==> src/rtl/calc_pkg.sv <==
// -----------------------------------------------------------------------------
// calc_pkg
// Shared constants for the fixed-point squarer: decimal scaling, saturation
// limits, operand/result widths, FSM state encoding, iteration counts and the
// fixed start-to-done latency. Also provides to_fixed(), which builds the
// scaled operand whole*100 + frac from shifts and adds only.
// -----------------------------------------------------------------------------
package calc_pkg;

    localparam int FRAC_SCALE = 100;
    localparam int MAX_FRAC   = 99;
    localparam int MAX_INT    = 511;

    localparam int WHOLE_W    = 7;   // integer part of operand
    localparam int FRAC_W     = 7;   // hundredths (operand and result)
    localparam int OPND_W     = 14;  // whole*100 + frac, max 12799
    localparam int PROD_W     = 28;  // square of the scaled operand
    localparam int INT_W      = 9;   // integer part of result
    localparam int CNT_W      = 5;   // iteration counter

    localparam int MULT_ITERS = 14;
    localparam int DIV_ITERS  = 28;
    localparam int SQ_LATENCY = 71;

    localparam logic [2:0] ST_IDLE = 3'd0;
    localparam logic [2:0] ST_MULT = 3'd1;
    localparam logic [2:0] ST_DIV1 = 3'd2;
    localparam logic [2:0] ST_DIV2 = 3'd3;
    localparam logic [2:0] ST_DONE = 3'd4;

    // whole*100 = whole*64 + whole*32 + whole*4
    function automatic logic [OPND_W-1:0] to_fixed(input logic [WHOLE_W-1:0] whole,
                                                   input logic [FRAC_W-1:0]  frac);
        logic [OPND_W-1:0] w;
        w = {{(OPND_W-WHOLE_W){1'b0}}, whole};
        return (w << 6) + (w << 5) + (w << 2) + {{(OPND_W-FRAC_W){1'b0}}, frac};
    endfunction

endpackage

==> src/rtl/div100_seq.sv <==
// -----------------------------------------------------------------------------
// div100_seq
// Sequential restoring divider by the constant 100, one quotient bit per cycle,
// 28 steps per division.
//   clk, rst   : clock, synchronous active-high reset
//   load       : start a division; the first step is taken from dividend on
//                the same edge, the remaining 27 follow on their own
//   dividend   : 28-bit value to divide, sampled only while load is high
//   quotient   : 28-bit quotient, valid once 28 steps are complete
//   remainder  : 7-bit remainder (0..99), valid with quotient
// Once complete the result holds until the next load.
// -----------------------------------------------------------------------------
module div100_seq
    import calc_pkg::*;
(
    input  logic              clk,
    input  logic              rst,
    input  logic              load,
    input  logic [PROD_W-1:0] dividend,
    output logic [PROD_W-1:0] quotient,
    output logic [6:0]        remainder
);

    logic [PROD_W-1:0] r_quot;   // shifts dividend out, quotient bits in
    logic [6:0]        r_rem;
    logic [CNT_W-1:0]  r_steps;  // steps taken since load; 0 or 28 = idle

    logic [PROD_W-1:0] w_src_q;
    logic [6:0]        w_src_r;
    logic [7:0]        w_trial;
    logic              w_fits;
    logic              w_run;

    assign w_run = load || ((r_steps != '0) && (r_steps != CNT_W'(DIV_ITERS)));

    always_comb begin
        w_src_q = load ? dividend : r_quot;
        w_src_r = load ? 7'd0 : r_rem;
        // Partial remainder is < 100, so 2*rem+1 < 200 fits in 8 bits.
        w_trial = {w_src_r, w_src_q[PROD_W-1]};
        w_fits  = (w_trial >= 8'(FRAC_SCALE));
    end

    // NOTE: sequential state uses <= so every register samples the values from
    // before the edge; blocking = here would let later lines see updated state.
    always_ff @(posedge clk) begin
        if (rst) begin
            r_quot  <= '0;
            r_rem   <= '0;
            r_steps <= '0;
        end else if (w_run) begin
            r_quot  <= {w_src_q[PROD_W-2:0], w_fits};
            r_rem   <= w_fits ? 7'(w_trial - 8'(FRAC_SCALE)) : w_trial[6:0];
            r_steps <= load ? CNT_W'(1) : r_steps + CNT_W'(1);
        end
    end

    assign quotient  = r_quot;
    assign remainder = r_rem;

endmodule

==> src/rtl/fixed_squarer.sv <==
// -----------------------------------------------------------------------------
// fixed_squarer
// Squares a decimal fixed-point operand whole.frac (frac in hundredths) and
// returns the truncated square as integer part plus hundredths, saturating at
// 511.99. Fixed latency: done is high in the 71st cycle after start is
// accepted (1st cycle for an operand with frac > 99).
//   clk, rst      : clock, synchronous active-high reset
//   start         : request, sampled only in IDLE
//   whole_in      : integer part of operand, 0..127
//   fracture_in   : hundredths of operand, 0..99 legal
//   busy          : high in MULT, DIV1, DIV2
//   done          : one-cycle pulse in DONE, results valid
//   number_out    : integer part of the square (saturated to 511)
//   fracture_out  : hundredths of the square (99 when saturated)
//   overflow      : integer part of the square exceeded 511
//   invalid       : fracture_in exceeded 99
// Datapath: x = whole*100+frac, p = x*x by 14 shift-add steps, then p/100 and
// (p/100)/100 through one shared divider, giving floor(p/10000) and
// floor(p/100) mod 100.
// -----------------------------------------------------------------------------
module fixed_squarer
    import calc_pkg::*;
(
    input  logic               clk,
    input  logic               rst,
    input  logic               start,
    input  logic [WHOLE_W-1:0] whole_in,
    input  logic [FRAC_W-1:0]  fracture_in,
    output logic               busy,
    output logic               done,
    output logic [INT_W-1:0]   number_out,
    output logic [FRAC_W-1:0]  fracture_out,
    output logic               overflow,
    output logic               invalid
);

    logic [2:0]        r_state;
    logic [CNT_W-1:0]  r_cnt;      // cycles spent in the current state
    logic [PROD_W-1:0] r_mcand;    // multiplicand, shifted left each step
    logic [OPND_W-1:0] r_mplier;   // multiplier, shifted right each step
    logic [PROD_W-1:0] r_prod;     // running product
    logic [INT_W-1:0]  r_number;
    logic [FRAC_W-1:0] r_frac;
    logic              r_ovf;
    logic              r_inv;

    logic [2:0]        w_state_nxt;
    logic [OPND_W-1:0] w_x;
    logic              w_frac_bad;
    logic              w_accept;
    logic              w_mult_last;
    logic              w_div_last;
    logic              w_div_load;
    logic [PROD_W-1:0] w_div_dividend;
    logic [PROD_W-1:0] w_quot;
    logic [6:0]        w_rem;

    assign w_x         = to_fixed(whole_in, fracture_in);
    assign w_frac_bad  = (fracture_in > FRAC_W'(MAX_FRAC));
    assign w_accept    = (r_state == ST_IDLE) && start;
    assign w_mult_last = (r_cnt == CNT_W'(MULT_ITERS - 1));
    assign w_div_last  = (r_cnt == CNT_W'(DIV_ITERS - 1));

    // Each phase takes its first step on the edge that enters it, fed by the
    // previous phase's finished register: the accept edge takes multiply step
    // one from the input operand, and the divider is loaded in the last cycle
    // of MULT and of DIV1. The 70 dependent steps therefore complete one edge
    // before DONE, and the results are registered as DONE is entered.
    assign w_div_load     = ((r_state == ST_MULT) && w_mult_last) ||
                            ((r_state == ST_DIV1) && w_div_last);
    assign w_div_dividend = (r_state == ST_MULT) ? r_prod : w_quot;

    div100_seq u_div (
        .clk       (clk),
        .rst       (rst),
        .load      (w_div_load),
        .dividend  (w_div_dividend),
        .quotient  (w_quot),
        .remainder (w_rem)
    );

    // NOTE: the default assignment first gives w_state_nxt a value on every
    // path, so this stays combinational instead of inferring a latch.
    always_comb begin
        w_state_nxt = r_state;
        case (r_state)
            ST_IDLE: if (start)       w_state_nxt = w_frac_bad ? ST_DONE : ST_MULT;
            ST_MULT: if (w_mult_last) w_state_nxt = ST_DIV1;
            ST_DIV1: if (w_div_last)  w_state_nxt = ST_DIV2;
            ST_DIV2: if (w_div_last)  w_state_nxt = ST_DONE;
            ST_DONE:                  w_state_nxt = ST_IDLE;
            default:                  w_state_nxt = ST_IDLE;
        endcase
    end

    always_ff @(posedge clk) begin
        if (rst) begin
            r_state  <= ST_IDLE;
            r_cnt    <= '0;
            r_mcand  <= '0;
            r_mplier <= '0;
            r_prod   <= '0;
            r_number <= '0;
            r_frac   <= '0;
            r_ovf    <= 1'b0;
            r_inv    <= 1'b0;
        end else begin
            r_state <= w_state_nxt;

            if (w_state_nxt != r_state) begin
                r_cnt <= '0;
            end else if (busy) begin
                r_cnt <= r_cnt + CNT_W'(1);
            end

            // Multiply: step one on accept, steps two..fourteen in MULT.
            if (w_accept && !w_frac_bad) begin
                r_mplier <= w_x >> 1;
                r_mcand  <= {{(PROD_W-OPND_W-1){1'b0}}, w_x, 1'b0};
                r_prod   <= w_x[0] ? {{(PROD_W-OPND_W){1'b0}}, w_x} : '0;
            end else if ((r_state == ST_MULT) && !w_mult_last) begin
                if (r_mplier[0]) begin
                    r_prod <= r_prod + r_mcand;
                end
                r_mcand  <= r_mcand << 1;
                r_mplier <= r_mplier >> 1;
            end

            // Results change only on the edge entering DONE.
            if (w_accept && w_frac_bad) begin
                r_number <= '0;
                r_frac   <= '0;
                r_ovf    <= 1'b0;
                r_inv    <= 1'b1;
            end else if ((r_state == ST_DIV2) && w_div_last) begin
                if (w_quot > PROD_W'(MAX_INT)) begin
                    r_number <= INT_W'(MAX_INT);
                    r_frac   <= FRAC_W'(MAX_FRAC);
                    r_ovf    <= 1'b1;
                end else begin
                    r_number <= w_quot[INT_W-1:0];
                    r_frac   <= w_rem;
                    r_ovf    <= 1'b0;
                end
                r_inv <= 1'b0;
            end
        end
    end

    assign busy         = (r_state == ST_MULT) || (r_state == ST_DIV1) ||
                          (r_state == ST_DIV2);
    assign done         = (r_state == ST_DONE);
    assign number_out   = r_number;
    assign fracture_out = r_frac;
    assign overflow     = r_ovf;
    assign invalid      = r_inv;

endmodule

==> config.mk <==
export PLATFORM = asap7
export DESIGN_NAME = fixed_squarer
export DESIGN_NICKNAME = d
export VERILOG_FILES = /design/src/rtl/calc_pkg.sv /design/src/rtl/div100_seq.sv /design/src/rtl/fixed_squarer.sv
export SDC_FILE = /design/constraint.sdc
export NUM_CORES = 1
export LEC_CHECK = 0
export ABC_AREA = 1
export ABC_CLOCK_PERIOD_IN_PS = 470
export BUFFER_PORTS_ARGS = -buffer_cell BUFx2_ASAP7_75t_R
export CAP_MARGIN = 25
export CORE_ASPECT_RATIO = 1.5
export CORE_UTILIZATION = 30
export CORNER = TC
export CTS_BUF_LIST = BUFx8_ASAP7_75t_R
export DETAILED_ROUTE_END_ITERATION = 10
export HOLD_SLACK_MARGIN = 5.0
export SKIP_CTS_REPAIR_TIMING = 1
export SYNTH_ARGS = -nofsm -noshare
export SYNTH_HDL_FRONTEND = slang
export SYNTH_SLANG_ARGS = --single-unit
==> constraint.sdc <==
# times in ps, capacitances in fF
create_clock -name clk -period 470 [get_ports clk]
set_input_delay 23.5 -clock clk [delete_from_list [all_inputs] [get_ports clk]]
set_output_delay 23.5 -clock clk [all_outputs]
set_load 3 [all_outputs]
==> metrics.csv <==
stage;metric;value;unit
route;drcViolationCount;0;
clock_tree;numCtsBuffers;17;
global_route;grt.m2_usage;0.123;
route;vias;8746;
place;dp_slack;34.8;ps
critical_path;path_max_fanout;17;
cells_and_area;nNetsFinal;1109;
route;drt-initial-drc-count;141;
floorplan;die_x;18.9;um
floorplan;placement_rows;93;
route;wl_per_cell;1.99;um
critical_path;start_kind;flop;
global_route;grt_pass1_wl;4.12;mm
power;powerDensity;7280;nW/um^2
clock_tree;cts_buffer_depth;2;
clock_tree;htreeDepth;4;
critical_path;cp-end-kind;flop;
global_route;grt_overflow;0;
yosys;synth_area;128;um^2
cells_and_area;drive_gt1_frac;0.279;
worst_hold_path;worst_hold_path_type;primary input to flop;
route;dr.pass1.iters;4;
global_route;top_usage_layer;M3;
clock_tree;root_buffer;BUFx8;
global_route;grtUsagem3;0.146;
floorplan;die_area;516;um^2
place;finalWeightedCongestion;0.556;
global_route;grt_pass1_vias;8412;
run;maxCapViolCount;0;
global_route;grt_usage;0.0619;
critical_path;cp_data_required_time;529;ps
sta;min_period;388;ps
route;totalWireLength;2.54;mm
yosys;yosys_register_bits;134;
sta;hold_viol;0;
sta;max_slew_margin;0.402;
sta;setup_violations;0;
cells_and_area;fill_cells;1987;
place;placed_cells;1249;
sta;fin_worst_skew;6.12;ps
global_route;grt_use_m4;0.0135;
clock_tree;clock_sinks;134;
yosys;syn_nets;1089;
sta;rsz0062_at_grt;no;
cells_and_area;syn_to_final_growth;7.76;%
sta;achievable-frequency;2580;MHz
clock_tree;clk_latency;66;ps
yosys;async_reset_ff_frac;0;
clock_tree;cts_tree;built;
floorplan;initial_core_util;0.303;
yosys;yosysWarnings;1;
floorplan;num_io_pins;37;
cells_and_area;n_antenna_cell;0;
sta;layout_setup_ws;81.8;ps
route;antenna_left;0;
critical_path;cp.arrival;447;ps
floorplan;die_h;27.3;um
route;routed_via_density;6.83;
yosys;seq_area_frac_synth;0.304;
clock_tree;clk_pin_slew;16;ps
place;hpwl;1.91;mm
power;ir_drop;2310;uV
yosys;avgSynthCellArea;0.121;um^2
power;p_leak;122;nW
global_route;grt_max_degree;57;
sta;period_share;0.826;
sta;tightest_slew;191;ps
sta;finalSetupTns;0;ps
yosys;syn_inst;1064;
yosys;synthDistinctLibCells;36;
yosys;ys.flop_type;DFFHQNx1;
critical_path;crit_type;flop to flop;
sta;maxSlewViolCount;0;
sta;hold_ws;9.47;ps
floorplan;fp.coreArea;423;um^2
outcome;outcome;finished, final reports clean;
cells_and_area;final_cells;1281;
place;io_buffers;36;
==> synth_stat cells (5+ instances only) <==
| library cell | count | area [um^2] |
|---|---|---|
| INVx1 | 149 | 6.52 |
| DFFHQNx1 | 134 | 39.1 |
| NOR2x1 | 89 | 7.79 |
| AO21x1 | 86 | 7.52 |
| AOI21x1 | 86 | 10.0 |
| NAND2x1 | 73 | 6.39 |
| AND2x2 | 63 | 5.51 |
| OA211x2 | 48 | 5.60 |
| BUFx2 | 45 | 3.28 |
| OAI21x1 | 40 | 4.67 |
| XOR2x2 | 39 | 6.25 |
| OA21x2 | 36 | 3.67 |
| AND3x1 | 33 | 2.89 |
| AO221x1 | 30 | 4.37 |
| OR3x1 | 24 | 2.10 |
| AOI221x1 | 10 | 2.04 |
| XNOR2x2 | 10 | 1.60 |
| OA22x2 | 9 | 1.31 |
| FAx1 | 8 | 1.63 |
| INVx2 | 7 | 0.408 |
| AND4x1 | 5 | 0.510 |
| NAND3x1 | 5 | 0.802 |
| OR2x2 | 5 | 0.437 |
==> stage by stage <==
step / util / area, um^2 / total power [mW]
4_1_cts: 0.327 / 138 / 1.01
5_1_grt: 0.327 / 138 / 1.04
3_3_place_gp: 0.316 / 134 / 0.738
2_1_floorplan: - / 128 / 0.706
6_report: 0.327 / 138 / 1.01
3_5_place_dp: 0.316 / 134 / 0.740
==> registers in the layout (all words and copies together), names as in the netlist <==
name / cells
r_prod: 28
r_cnt: 5
r_mplier: 13
number_out: 9
r_mcand: 27
invalid: 1
overflow: 1
fracture_out: 7
u_div.remainder: 7
r_state: 3
u_div.quotient: 28
u_div.r_steps: 5
==> cells in the final DEF (no fill, tap or decap), types with 4 or more instances in the layout <==
| cell type | instances |
|---|---|
| INVx1 | 150 |
| NOR2x1 | 89 |
| AND2x2 | 63 |
| AOI221x1 | 10 |
| INVx4 | 4 |
| FAx1 | 8 |
| AOI21x1 | 86 |
| AO32x1 | 4 |
| BUFx8 | 18 |
| BUFx2 | 38 |
| NOR2x2 | 4 |
| AO221x1 | 30 |
| OAI21x1 | 40 |
| OA21x2 | 36 |
| OR3x1 | 24 |
| DFFHQNx1 | 134 |
| OA211x2 | 48 |
| INVx2 | 9 |
| NAND2x1 | 73 |
| AND4x1 | 5 |
| AO21x1 | 86 |
| XOR2x2 | 39 |
| BUFx3 | 12 |
| OR2x2 | 5 |
| OA22x2 | 9 |
| NAND3x1 | 5 |
| XNOR2x2 | 10 |
| AND3x1 | 33 |
==> cell families after synthesis <==
family,Yosys count,synth area share
DFF,134,0.304
and+or+nand+nor,312,0.222
buffers and inverters,206,0.0834
AOI/OAI and AO/OA,353,0.314
adders and majority gates,9,0.0137
xor gates and xnor gates,50,0.0626
==> path summary, 6_finish.rpt <==
kind	from	endpoint	slack (ps)	depth (start not counted)
worst max-delay path	r_state[0]	fracture_out[4]	82	6
worst min-delay path	whole_in[6]	r_prod[13]	9	4
worst max register to register	r_state[0]	fracture_out[4]	82	6
worst min register to register	r_mplier[7]	r_mplier[7]	61	1
==> where the power goes <==
part | total (mW) | leakage (nW) | switching [mW] | internal (mW)
clock network | 0.281 | 5.41 | 0.141 | 0.141
logic | 0.288 | 87.3 | 0.153 | 0.135
registers | 0.438 | 29.7 | 0.0329 | 0.405
total | 1.01 | 122 | 0.326 | 0.681
==> cell type report <==
type	instances	area, um^2	share of cell area
inverters	156	6.93	0.0501
flip-flops and latches	134	39.1	0.283
multi-input cells	724	78.6	0.568
well taps	186	5.42	0.0392
clock inverters	12	1.20	0.00864
clock buffers	18	3.15	0.0228
repair buffers	51	3.97	0.0287
==> per-layer routing <==
layer,part of all wire,wire (um),vias up
M7,0,0,-
M6,0,0,0
M5,0.015,39,0
M4,0.041,105,31
M3,0.56,1430,263
M2,0.38,964,4846
M1,-,-,3606
==> worst max-delay path, cell delays in order (launching register included) <==
cell and delay, ps:
DFFHQNx1 64, INVx1 20, AND3x1 69, AND2x2 45, INVx1 24, AO21x1 79, OA211x2 73
No activity file was read; power rests on OpenSTA's default activity.
